$ cat src/rtl/ga_config_irq_ctrl.sv
// Gate Array register file: decodes Z80 I/O writes into ROM enables, mode, pen and ink,
// and runs the 52-line HSYNC interrupt counter with VSYNC resync and Z80 acknowledge.
module ga_config_irq_ctrl #(
    parameter int IRQ_LINES   = 52,
    parameter int VSYNC_DELAY = 2,
    parameter int CNT_W       = 6
) (
    input  logic       CLK,
    input  logic       RESET,
    input  logic       IORQ_n,
    input  logic       WR_n,
    input  logic       M1_n,
    input  logic       A15,
    input  logic       A14,
    input  logic [7:0] D,
    input  logic       HSYNC,
    input  logic       VSYNC,
    output logic       INT_n,
    output logic       LROMEN,
    output logic       HROMEN,
    output logic [1:0] MODE,
    output logic [4:0] PEN,
    output logic       INK_WE,
    output logic [4:0] INK_DATA
);
    localparam int DLY_W = $clog2(VSYNC_DELAY + 1);

    logic             r_sel;
    logic             r_ack_cyc;
    logic             r_hs;
    logic             r_vs;
    logic [1:0]       r_pmode;
    logic [CNT_W-1:0] r_r52;
    logic [DLY_W-1:0] r_vdly;

    logic             w_sel;
    logic             w_ack_cyc;
    logic             w_wr;
    logic             w_ack;
    logic             w_hfall;
    logic             w_hrise;
    logic             w_vrise;
    logic             w_clear;
    logic             w_resync;
    logic             w_wrap;
    logic             w_raise;
    logic [CNT_W-1:0] w_cnt_inc;
    logic [CNT_W-1:0] w_cnt_nxt;
    logic             w_unused_d5;

    assign w_sel       = ~IORQ_n & ~WR_n & M1_n & A15 & ~A14;
    assign w_ack_cyc   = ~M1_n & ~IORQ_n;
    assign w_wr        = w_sel & ~r_sel;
    assign w_ack       = w_ack_cyc & ~r_ack_cyc;
    assign w_hfall     = r_hs & ~HSYNC;
    assign w_hrise     = ~r_hs & HSYNC;
    assign w_vrise     = ~r_vs & VSYNC;
    assign w_clear     = w_wr & (D[7:6] == 2'b10) & D[4];
    assign w_unused_d5 = D[5];

    // The HSYNC fall that empties the VSYNC delay resyncs instead of counting.
    assign w_cnt_inc = r_r52 + 1'b1;
    assign w_resync  = w_hfall & (r_vdly == DLY_W'(1));
    assign w_wrap    = w_hfall & ~w_resync & (w_cnt_inc == CNT_W'(IRQ_LINES));
    assign w_raise   = w_wrap | (w_resync & (r_r52 >= CNT_W'(32)));

    always_comb begin
        w_cnt_nxt = r_r52;
        if (w_hfall)
            w_cnt_nxt = (w_resync || w_wrap) ? '0 : w_cnt_inc;
        if (w_ack)
            w_cnt_nxt[CNT_W-1] = 1'b0;
    end

    always_ff @(posedge CLK or posedge RESET) begin
        if (RESET) begin
            // Strobe history starts "active" so a cycle straddling reset release
            // must drop and reassert before it counts.
            r_sel     <= 1'b1;
            r_ack_cyc <= 1'b1;
            r_hs      <= 1'b0;
            r_vs      <= 1'b0;
            r_pmode   <= 2'd0;
            r_r52     <= '0;
            r_vdly    <= '0;
            INT_n     <= 1'b1;
            LROMEN    <= 1'b0;
            HROMEN    <= 1'b0;
            MODE      <= 2'd0;
            PEN       <= 5'd0;
            INK_WE    <= 1'b0;
            INK_DATA  <= 5'd0;
        end else begin
            r_sel     <= w_sel;
            r_ack_cyc <= w_ack_cyc;
            r_hs      <= HSYNC;
            r_vs      <= VSYNC;
            INK_WE    <= w_wr & (D[7:6] == 2'b01);

            if (w_hrise)
                MODE <= r_pmode;

            if (w_wr) begin
                case (D[7:6])
                    2'b00: PEN <= D[4:0];
                    2'b01: INK_DATA <= D[4:0];
                    2'b10: begin
                        LROMEN  <= D[2];
                        HROMEN  <= D[3];
                        r_pmode <= D[1:0];
                    end
                    default: ;
                endcase
            end

            r_r52 <= w_clear ? '0 : w_cnt_nxt;

            if (w_vrise)
                r_vdly <= DLY_W'(VSYNC_DELAY);
            else if (w_hfall && (r_vdly != '0))
                r_vdly <= r_vdly - 1'b1;

            if (w_clear)
                INT_n <= 1'b1;
            else if (w_raise)
                INT_n <= 1'b0;
            else if (w_ack)
                INT_n <= 1'b1;
        end
    end
endmodule

$ cat config.mk
export PLATFORM = ihp-sg13g2
export DESIGN_NAME = ga_config_irq_ctrl
export DESIGN_NICKNAME = d
export VERILOG_FILES = /design/src/rtl/ga_config_irq_ctrl.sv
export SDC_FILE = /design/constraint.sdc
export NUM_CORES = 1
export LEC_CHECK = 0
export BUFFER_PORTS_ARGS = -buffer_cell sg13g2_buf_4
export CORE_MARGIN = 17
export CORE_UTILIZATION = 40
export CTS_CLUSTER_SIZE = 4
export DETAILED_ROUTE_END_ITERATION = 8
export PLACE_DENSITY = 0.62
export SYNTH_ARGS = -nofsm -noshare
export SYNTH_HDL_FRONTEND = slang
export SYNTH_SLANG_ARGS = --single-unit
$ cat constraint.sdc
create_clock -name CLK -period 1.6 [get_ports CLK]
set_input_delay 0 -clock CLK [delete_from_list [all_inputs] [get_ports CLK]]
set_output_delay 0 -clock CLK [all_outputs]
set_load 0.01 [all_outputs]
==> Word level (Yosys, flattened, before mapping) <==
Cells that the tools add are included.
{ "word_totals": {"input_bits": 17, "reg_bits": 30, "output_inout_bits": 16, "word_cells": 70} }
{ "classes": {"n_bitwise": 28, "eq_ne": 4, "n_mux": 9, "addsub": 2, "n_lt_le_gt_ge": 1, "n_reduce_logical": 11} }
{ "op_table": {"columns": ["cell", "n"], "rows": [
  ["2-to-1 mux 6 bit", 3],
  ["AND 1 bit", 17],
  ["NOT 1 bit", 10],
  ["adder 6 x 1 -> 6 bit, second input constant", 1],
  ["equality test 6 bit, second input constant", 1],
  ["greater-or-equal comparator 6 bit, second input constant", 1],
  ["AND reduction 2 bit", 3],
  ["nonzero test 2 bit", 3],
  ["nonzero test 3 bit", 2],
  ["equality test 2 x 1 -> 1 bit, second input constant", 2],
  ["2-to-1 mux 1 bit", 4],
  ["2-to-1 mux 2 bit", 2],
  ["equality test 2 bit, second input constant", 1],
  ["logical NOT 2 bit", 1],
  ["subtractor 2 x 1 -> 2 bit, second input constant", 1],
  ["logical AND 1 bit", 1],
  ["logical OR 1 bit", 1],
  ["OR 1 bit", 1]
]} }

==> Logic depth before layout (Yosys ltp) <==
Gate-level depths: netlist of run 1.
{ "depth": {"ltp_word": 11, "ltp_mapped": 5, "ltp_nobuf": 4} }

==> Worst setup path before layout of run 1 <==
No wires, ideal clock.
{ "synth_timing": {"kind": "flip-flop to flip-flop", "from": "register r_sel", "to": "register r_r52[5]", "setup_time_ps": 122, "synth_period_minus_slack_ps": 867, "stages_incl_launch_ff": 6, "arrival_time_ps": 746, "n_path_buf": 1, "required_ps": 1478, "path_slack_ps": 733, "path_cell_list": "dfrbpq_1 nand3b_1 nor4_2 and2_1 buf_2 nor4_1"} }
{ "synth_between": {"elab_chain_cells": 5, "elab_cells_between_ends": 6, "cone_classes": "1 x mux; 4 x bitwise; 1 x reduce/logical"} }
{ "synth_rtl": {"columns": ["item", "line", "text"], "rows": [
  ["from (decl)", "28", "logic r_sel;"],
  ["from (signal assigned)", "94", "r_sel <= w_sel;"],
  ["NOT 1 bit (*)", "53", "assign w_wr = w_sel & ~r_sel;"],
  ["AND 1 bit (*)", "53", null],
  ["AND 1 bit (*) (2 in a row)", "58", "assign w_clear = w_wr & (D[7:6] == 2'b10) & D[4];"],
  ["nonzero test 3 bit (no line) / 2-to-1 mux 6 bit (equally long branches)", null, null],
  ["to (signal assigned)", "116", "r_r52 <= w_clear ? '0 : w_cnt_nxt;"],
  ["to (decl)", "33", "logic [CNT_W-1:0] r_r52;"]
]} }
Mark *: on every way between the ends. The rest lies on a longest branch, timed or not.
A chain may end at the register's enable or synchronous reset.

==> Worst setup path after layout of run 1 <==
{ "layout_timing": {"from": "input M1_n", "to": "register PEN[2]"} }
{ "layout_between": {"elab_chain_cells": 5} }
{ "layout_rtl": {"columns": ["item", "line", "text"], "rows": [
  ["from (decl)", "12", "input logic M1_n,"],
  ["AND 1 bit (3 in a row)", "51", "assign w_sel = ~IORQ_n & ~WR_n & M1_n & A15 & ~A14;"],
  ["AND 1 bit", "53", null],
  ["AND reduction 2 bit (no line)", null, null],
  ["to (signal assigned)", "105", "2'b00: PEN <= D[4:0];"],
  ["to (decl)", "22", "output logic [4:0] PEN,"]
]} }
Every way passes these cells.

==> reports/results.txt, run 1 <==
Metal3 usage: 0.08270
drt total wl: 4148 microns
Worst setup EP type: flop
maximum vdd drop: 3.914 mV
Relative slew margins: 0.8451
max-fanout violation count: 0
RSZ-0062 raised after global routing: false
R2R Setup Slk: 580 ps
Vias: 948
Syn Nets: 127
Clk pin slew, worst setup/hold paths: 40 ps
worst-skew pair later-pin latency: 220 ps
Worst Path Buf+Inv: 2
Max Cap Violations: 0
critical path cell sequence: dlygate4sd3_1 -> buf_4 -> nand2b_2 -> or3_2 -> nor4_2 -> mux2_1
crit path DAT: 1260 ps
fmax: 866.7 MHz
Metal2 Usage GRT: 0.1317
# diodes: 0
Pre-Repair DR Iteration Count: 4
number of fill cells in the layout: 294
vias in the first global route: 1044
Leak Pwr: 168.4 nW
DRC errors left: 0
grt Metal4 use: 0
post-route ant nets: 0
first-pass GRT wire length: 6768 microns
die height: 111.3 microns
Die Width: 111.3 microns
busiest grt layer: Metal2
grt ovf: 0
DR vias/cell: 5.711
core area: 5516 sq um
crit path kind: in2reg
Inserted Clock Buffers: 9
critical path fanouts, max: 5
sequential cell area fraction in the yosys report: 0.6146
Synth warnings: 1
Initial Utilization: 0.4336
worst hold-check path type: in2reg
Tap Cells: 0
Largest delay share family, worst path: simple AND/OR/NAND/NOR gates
post-DP HPWL: 3062 microns
Layout area overhead: 32.78%
CP required: 1700 ps
Synth Cell Area: 2391 sq um
Post-DP Area: 2854 sq um
outcome: finished clean
Synth Area per Inst: 21.74 sq um
Core Rows: 19
RePlAce Congestion: 0.5045
CTS tree: built
worst-case clock buffer depth: 2
IO Pins: 33
slowest CP cell: dlygate4sd3_1
final setup vio count: 0
largest net degree at the start of global routing: 9
fin. max-slew vios: 0
final hold viol count: 0
drt initial violations: 41
antenna violations before repair: 0
Worst setup SP type: input port
clk_skew: 3.217 ps
WL/cell: 24.99 microns
Final Instance Area: 3175 sq um
nets: 183
Pwr per Cell Area: 569.2 nW/um^2
setup tns final: 0 ps
most frequent cells in the layout: buf_4 (40), dfrbpq_1 (30), mux2_1 (16)
crit-path max cell delay: 350 ps
# port buffers: 31
CTS root buf: buf_4
Yosys cell types: 26
#FFs+latches synth: 30
Final Cycle Share: 0.7211
min Tclk post-route: 1154 ps
Slew @ Worst Pin: 388.3 ps
die area: 12390 sq um
H-tree levels: 3
CTS resizes: 0
total track usage: 0.05212
commonest non-fill, non-tap cell in the layout: buf_4
fraction of layout cells with a size suffix above 1: 0.2651
# clock sinks: 30
Post-Syn Instances: 110
-- where the power goes --
group	internal (mW)	switching (mW)	total [mW]
Clock	0.209	0.175	0.384
Sequential	1.14	0.0550	1.20
Combinational	0.145	0.0806	0.225
-- state kept, by name (all words and copies together), names as in the netlist, 2 cells and up --
name	count
r_r52	6
INK_DATA	5
PEN	5
MODE	2
r_vdly	2
r_pmode	2
-- layout make-up --
cell class | instances | area [sq um] | share of cell area
clock buffers | 9 | 130.6 | 0.04114
clock inverters | 2 | 10.89 | 0.003429
inverters | 8 | 43.55 | 0.01371
multi-input cells | 70 | 854.6 | 0.2691
flip-flops and latches | 30 | 1470 | 0.4629
repair buffers | 47 | 665.9 | 0.2097
-- tightest hold or removal path: cells and delay by family --
| family | cells | cell delay (ps) |
|---|---|---|
| simple gates | 2 | 170 |
| buf+inv | 1 | 60 |
-- final timing paths --
path	cells past startpoint	endpoint	start
max	6	PEN[2]$_DFFE_PP0P_	M1_n
min	3	r_sel$_DFF_PP1_	A15
max reg2reg	4	r_r52[5]$_DFFE_PP0P_	r_sel$_DFF_PP1_
min reg2reg	1	r_vdly[1]$_DFFE_PP0P_	r_vs$_DFF_PP0_
max in group asynchronous	4	r_r52[2]$_DFFE_PP0P_	RESET
min in group asynchronous	2	INK_WE$_DFF_PP0_	RESET
-- cells by family (layout without fill, tap and decap cells) --
family                 count (synthesis)  count (layout)  share of synthesized area
AO/OA/AOI/OAI                         16              16                    0.06219
XOR/XNOR                               1               1                   0.006070
buffers and inverters                 10              66                    0.02807
flip-flops                            30              30                     0.6146
multiplexers                          16              16                     0.1214
AND/OR/NAND/NOR                       37              37                     0.1677
-- cells in the mapped netlist --
library cell  number  area [sq um]
a21oi_1            7         63.50
a22oi_1            2         21.70
and2_1             2         18.14
and3_1             1         12.70
buf_2              1         9.072
buf_4              1         14.52
dfrbpq_1          30          1470
inv_1              8         43.55
mux2_1            16         290.3
nand2_1            4         29.03
nand2b_1           3         27.22
nand2b_2           1         14.52
nand3_1            1         9.072
nand3b_1           6         76.20
nand4_1            1         10.89
nor2_1             3         21.77
nor2b_1            4         36.29
nor3_1             1         9.072
nor4_1             3         32.66
nor4_2             2         43.55
o21ai_1            7         63.50
or2_1              2         18.14
or3_1              1         12.70
or3_2              1         14.52
or4_1              1         14.52
xnor2_1            1         14.52
-- per-layer routing --
metal | routed length, microns | part of all wire
Metal2 | 2344 | 0.57
Metal3 | 1766 | 0.43
Metal4 | 37 | 0.0089
Metal5 | 0 | 0
-- metrics by stage --
| stage | util | power [mW] | setup WS [ps] | hold WS, ps | instances |
|---|---|---|---|---|---|
| 6_report | 0.5757 | 1.807 | 446.2 | 75.97 | 166 |
| 4_1_cts | 0.5757 | 1.825 | 427.9 | 62.42 | 166 |
| 3_3_place_gp | 0.5174 | 1.413 | 546.2 | 99.92 | 144 |
| 5_1_grt | 0.5757 | 1.892 | 373.0 | 70.09 | 166 |
| 3_5_place_dp | 0.5174 | 1.421 | 538.2 | 101.1 | 144 |
| 2_1_floorplan | - | 1.305 | 732.6 | 32.23 | 110 |
-- what timing repair did --
item / CTS / global route
endpoints found under the hold margin: 20 / 0
setup buffers: 0 / 0
hold buffers: 11 / 0
(Power assumes the default switching activity.)
==> inputs of run 2 (changes only) <==
==> constraint.sdc (replaced) <==
create_clock -name CLK -period 1.2 [get_ports CLK]
set_input_delay 0 -clock CLK [delete_from_list [all_inputs] [get_ports CLK]]
set_output_delay 0 -clock CLK [all_outputs]
set_load 0.01 [all_outputs]
==> reports/results.txt, run 2 (synthesis results as in run 1) <==
WL/cell: 24.54 microns
worst-case clock buffer depth: 2
DR vias/cell: 5.863
setup tns final: 0 ps
total track usage: 0.05304
fmax: 927.1 MHz
Vias: 985
critical path cell sequence: dlygate4sd3_1 -> buf_4 -> nand2b_2 -> or3_2 -> nor4_1 -> dlygate4sd3_1
Layout area overhead: 33.38%
antenna violations before repair: 0
RePlAce Congestion: 0.5079
Worst setup EP type: flop
CTS root buf: buf_4
maximum vdd drop: 3.365 mV
post-route ant nets: 0
commonest non-fill, non-tap cell in the layout: buf_4
crit path DAT: 1180 ps
CTS tree: built
Max Cap Violations: 0
# clock sinks: 30
dpl cells: 146
final hold viol count: 0
post-DP HPWL: 3178 microns
Pre-Repair DR Iteration Count: 4
CTS resizes: 0
# diodes: 0
Multi-input gate area: 854.6 sq um
Final WS setup: 121.4 ps
vias in the first global route: 1055
core area: 5516 sq um
die height: 111.3 microns
Final Cycle Share: 0.8988
Worst setup SP type: input port
fin. max-slew vios: 0
die area: 12390 sq um
Die Width: 111.3 microns
Relative slew margins: 0.9082
dpl ws: 240.6 ps
Pwr per Cell Area: 755.0 nW/um^2
Metal4 WL: 19 microns
Worst path most repeated cell: dlygate4sd3_1
outcome: finished clean
crit-path max cell delay: 390 ps
Metal2 wire length: 2274 microns
first-pass GRT wire length: 6796 microns
drt initial violations: 25
biggest regs: r_r52 x6, INK_DATA x5, PEN x5
largest net degree at the start of global routing: 9
storage element area: 1470 sq um
Largest delay share family, worst path: buffers and inverters
power after layout: 2.408 mW
Inserted Clock Buffers: 9
DRC errors left: 0
drt total wl: 4123 microns
nets: 185
grt ovf: 0
Top reg by flops: r_r52
# port buffers: 31
Leak Pwr: 168.6 nW
Initial Utilization: 0.4336
clk_skew: 2.200 ps
IO Pins: 33
crit path kind: in2reg
number of fill cells in the layout: 287
Tap Cells: 0
worst hold-check path type: in2async
worst-skew pair later-pin latency: 220 ps
Metal3 WL: 1829 microns
final non-filler cell total: 168
H-tree levels: 3
fraction of layout cells with a size suffix above 1: 0.2619
Worst Path Buf+Inv: 3
final setup vio count: 0
hold slack: 43.08 ps
Clk pin slew, worst setup/hold paths: 40 ps
Core Rows: 19
Slew @ Worst Pin: 230.1 ps
max reg flops: 6
max-fanout violation count: 0
RSZ-0062 raised after global routing: false
CP required: 1300 ps
critical path fanouts, max: 4
slowest CP cell: dlygate4sd3_1
most frequent cells in the layout: buf_4 (40), dfrbpq_1 (30), mux2_1 (16)
min Tclk post-route: 1079 ps
run 2: changes by cell type in the layout (fill, tap and decap cells not counted), sizes merged:
cell and delta:
buf +2
run 2: final cells by class:
cell class | count | share of cell area
clock buffer | 9 | 0.04096
multi-input combinational | 70 | 0.2679
clock inverter | 2 | 0.003413
timing repair buffer | 49 | 0.2133
sequential | 30 | 0.4607
inverter | 8 | 0.01365
run 2: worst paths after layout:
kind                       cells past startpoint  slack [ps]             from                    end
max                                            6         120             M1_n       INK_WE$_DFF_PP0_
min                                            2          40            RESET     HROMEN$_DFFE_PP0P_
max reg2reg                                    4         260  r_sel$_DFF_PP1_     HROMEN$_DFFE_PP0P_
min reg2reg                                    1         280   r_vs$_DFF_PP0_  r_vdly[1]$_DFFE_PP0P_
max in group asynchronous                      3         860            RESET      INT_n$_DFFE_PP1P_
min in group CLK                               3          70              A15        r_sel$_DFF_PP1_
run 2: where the power goes:
part	internal (mW)	switching [mW]
registers	1.52	0.0749
logic	0.193	0.107
clock network	0.278	0.231
total	2.00	0.412
run 2: metrics by stage:
stage | utilization | cell area, sq um
floorplan | - | 2391
global placement | 0.5201 | 2869
detailed placement | 0.5201 | 2869
CTS | 0.5783 | 3190
global route | 0.5783 | 3190
finish | 0.5783 | 3190
run 2: worst register-to-register path: cells and delay by family, from the launching register on:
family	cells	stage delay [ps]
and+or+nand+nor	2	300
DFF	1	190
muxes	1	170
buffers and inverters	1	160
run 2: timing repair:
action / in CTS / in global routing
hold buffers: 11 / 0
hold endpoints to repair: 20 / 0
setup buffers: 0 / 0
run 2: layer usage:
| metal | vias to the layer above | track usage | part of all wire |
|---|---|---|---|
| Metal5 | - | 0 | 0 |
| Metal4 | 0 | 0 | 0.0046 |
| Metal3 | 6 | 0.07978 | 0.44 |
| Metal2 | 447 | 0.1399 | 0.55 |
| Metal1 | 532 | - | - |
==> inputs of run 3 (changes only) <==
--- a/config.mk
+++ b/config.mk
@@ -6,8 +6,10 @@
 export NUM_CORES = 1
 export LEC_CHECK = 0
 export BUFFER_PORTS_ARGS = -buffer_cell sg13g2_buf_4
+export CORE_ASPECT_RATIO = 1.4
 export CORE_MARGIN = 17
 export CORE_UTILIZATION = 40
+export CTS_BUF_LIST = sg13g2_buf_8
 export CTS_CLUSTER_SIZE = 4
 export DETAILED_ROUTE_END_ITERATION = 8
 export PLACE_DENSITY = 0.62
==> reports/results.txt, run 3 (synthesis results as in run 1) <==
internal power: 2.263 mW
# clock sinks: 30
Clk pin slew, worst setup/hold paths: 20 ps
R2R Setup Slk: 230 ps
Psw: 454.8 uW
Worst Hold Path EP: INK_WE$_DFF_PP0_
CTS root buf: buf_8
final hold viol count: 0
reg2reg end: INT_n$_DFFE_PP1P_
Slew @ Worst Pin: 260.0 ps
Comb pwr share: 0.106
antenna violations before repair: 0
Final Instance Area: 3146 sq um
worst-skew pair later-pin latency: 160 ps
first-pass GRT wire length: 6458 microns
crit path DAT: 1070 ps
worst-case clock buffer depth: 2
RSZ-0062 raised after global routing: false
CTS tree: built
RePlAce Congestion: 0.5334
grt ovf: 0
most frequent cells in the layout: buf_4 (31), dfrbpq_1 (30), mux2_1 (16)
post-DP HPWL: 3281 microns
R2R cell count: 4
DRC errors left: 0
IO Pins: 33
fmax: 971.0 MHz
Relative slew margins: 0.8963
Post-DP Area: 2874 sq um
Layout area overhead: 31.56%
CP required: 1240 ps
die area: 12470 sq um
# diodes: 0
Top reg by flops: r_r52
Leak Pwr: 178.3 nW
maximum vdd drop: 5.071 mV
Tap Cells: 0
Metal3 usage: 0.07126
power after layout: 2.718 mW
final setup vio count: 0
fin. max-slew vios: 0
worst r2r src: r_r52[0]$_DFFE_PP0P_
crit path kind: in2reg
busiest grt layer: Metal2
commonest non-fill, non-tap cell in the layout: buf_4
H-tree levels: 3
max reg flops: 6
clk_skew: 1.350 ps
setup tns final: 0 ps
drt initial violations: 46
hold slack: 12.86 ps
grt Metal4 use: 0
Vias: 947
critical path fanouts, max: 7
DR vias/cell: 5.919
largest net degree at the start of global routing: 9
die height: 125.5 microns
post-CTS setup buffers: 0
Core Rows: 23
Worst setup EP type: flop
Metal2 Usage GRT: 0.1358
WL/cell: 26.15 microns
hold depth: 3
total track usage: 0.05013
number of fill cells in the layout: 309
final non-filler cell total: 160
min Tclk post-route: 1030 ps
fraction of layout cells with a size suffix above 1: 0.2938
drt total wl: 4184 microns
nets: 177
post-route ant nets: 0
max-fanout violation count: 0
Final Cycle Share: 0.8582
outcome: finished clean
sw frac: 0.1673
Die Width: 99.35 microns
CTS resizes: 0
Max Cap Violations: 0
vias in the first global route: 997
Pwr per Cell Area: 864.0 nW/um^2
Hold Startpoint: D[6]
Inserted Clock Buffers: 9
Clock Power Share: 0.304
Worst setup SP type: input port
worst hold-check path type: in2reg
dpl cells: 146
biggest regs: r_r52 x6, INK_DATA x5, PEN x5
core area: 5634 sq um
# port buffers: 31
Pre-Repair DR Iteration Count: 4
Initial Utilization: 0.4245
Reg power frac: 0.591
==> run 3: layout make-up <==
| type | instances | area, sq um | area share |
|---|---|---|---|
| sequential | 30 | 1470 | 0.4671 |
| multi-input combinational | 70 | 854.6 | 0.2716 |
| timing repair buffer | 41 | 555.2 | 0.1765 |
| clock buffer | 9 | 212.3 | 0.06747 |
| inverter | 8 | 43.55 | 0.01384 |
| clock inverter | 2 | 10.89 | 0.003460 |
==> run 3: through the flow <==
stage / util / setup slack (ps)
2_1_floorplan: - / 332.6
3_3_place_gp: 0.5101 / 244.2
4_1_cts: 0.5585 / 175.8
5_1_grt: 0.5585 / 122.4
3_5_place_dp: 0.5101 / 215.7
6_report: 0.5585 / 170.2
==> run 3: worst max-delay path, cell delays in order <==
cell	delay, ps
dlygate4sd3_1	360
buf_4	80
nand2b_1	180
buf_1	140
nor4_1	160
a21oi_1	70
a21oi_1	80
==> run 3: power groups by stage <==
stage,logic (mW),clock network [mW],registers [mW]
4_1_cts,0.291,0.841,1.61
3_5_place_dp,0.284,0,1.61
5_1_grt,0.310,0.884,1.62
2_1_floorplan,0.136,0,1.60
3_3_place_gp,0.274,0,1.61
6_report,0.287,0.825,1.61
==> run 3: worst max path at each step <==
stage | startpoint | end | slack [ps]
final | HSYNC | r_r52[4]$_DFFE_PP0P_ | 170
after global routing | HSYNC | r_r52[4]$_DFFE_PP0P_ | 120
after CTS | HSYNC | r_r52[4]$_DFFE_PP0P_ | 180
after detailed placement | WR_n | PEN[4]$_DFFE_PP0P_ | 220
after global placement | WR_n | PEN[1]$_DFFE_PP0P_ | 240
after floorplan | r_sel$_DFF_PP1_ | r_r52[5]$_DFFE_PP0P_ | 330
==> run 3: layer usage <==
layer | wire length [microns] | part of all wire
Metal4 | 23 | 0.0055
Metal3 | 1661 | 0.40
Metal5 | 0 | 0
Metal2 | 2498 | 0.60
==> run 3: what timing repair did <==
item	in CTS	in global routing
hold endpoints to repair	4	0
hold buffers	3	0
setup endpoints to repair	0	0
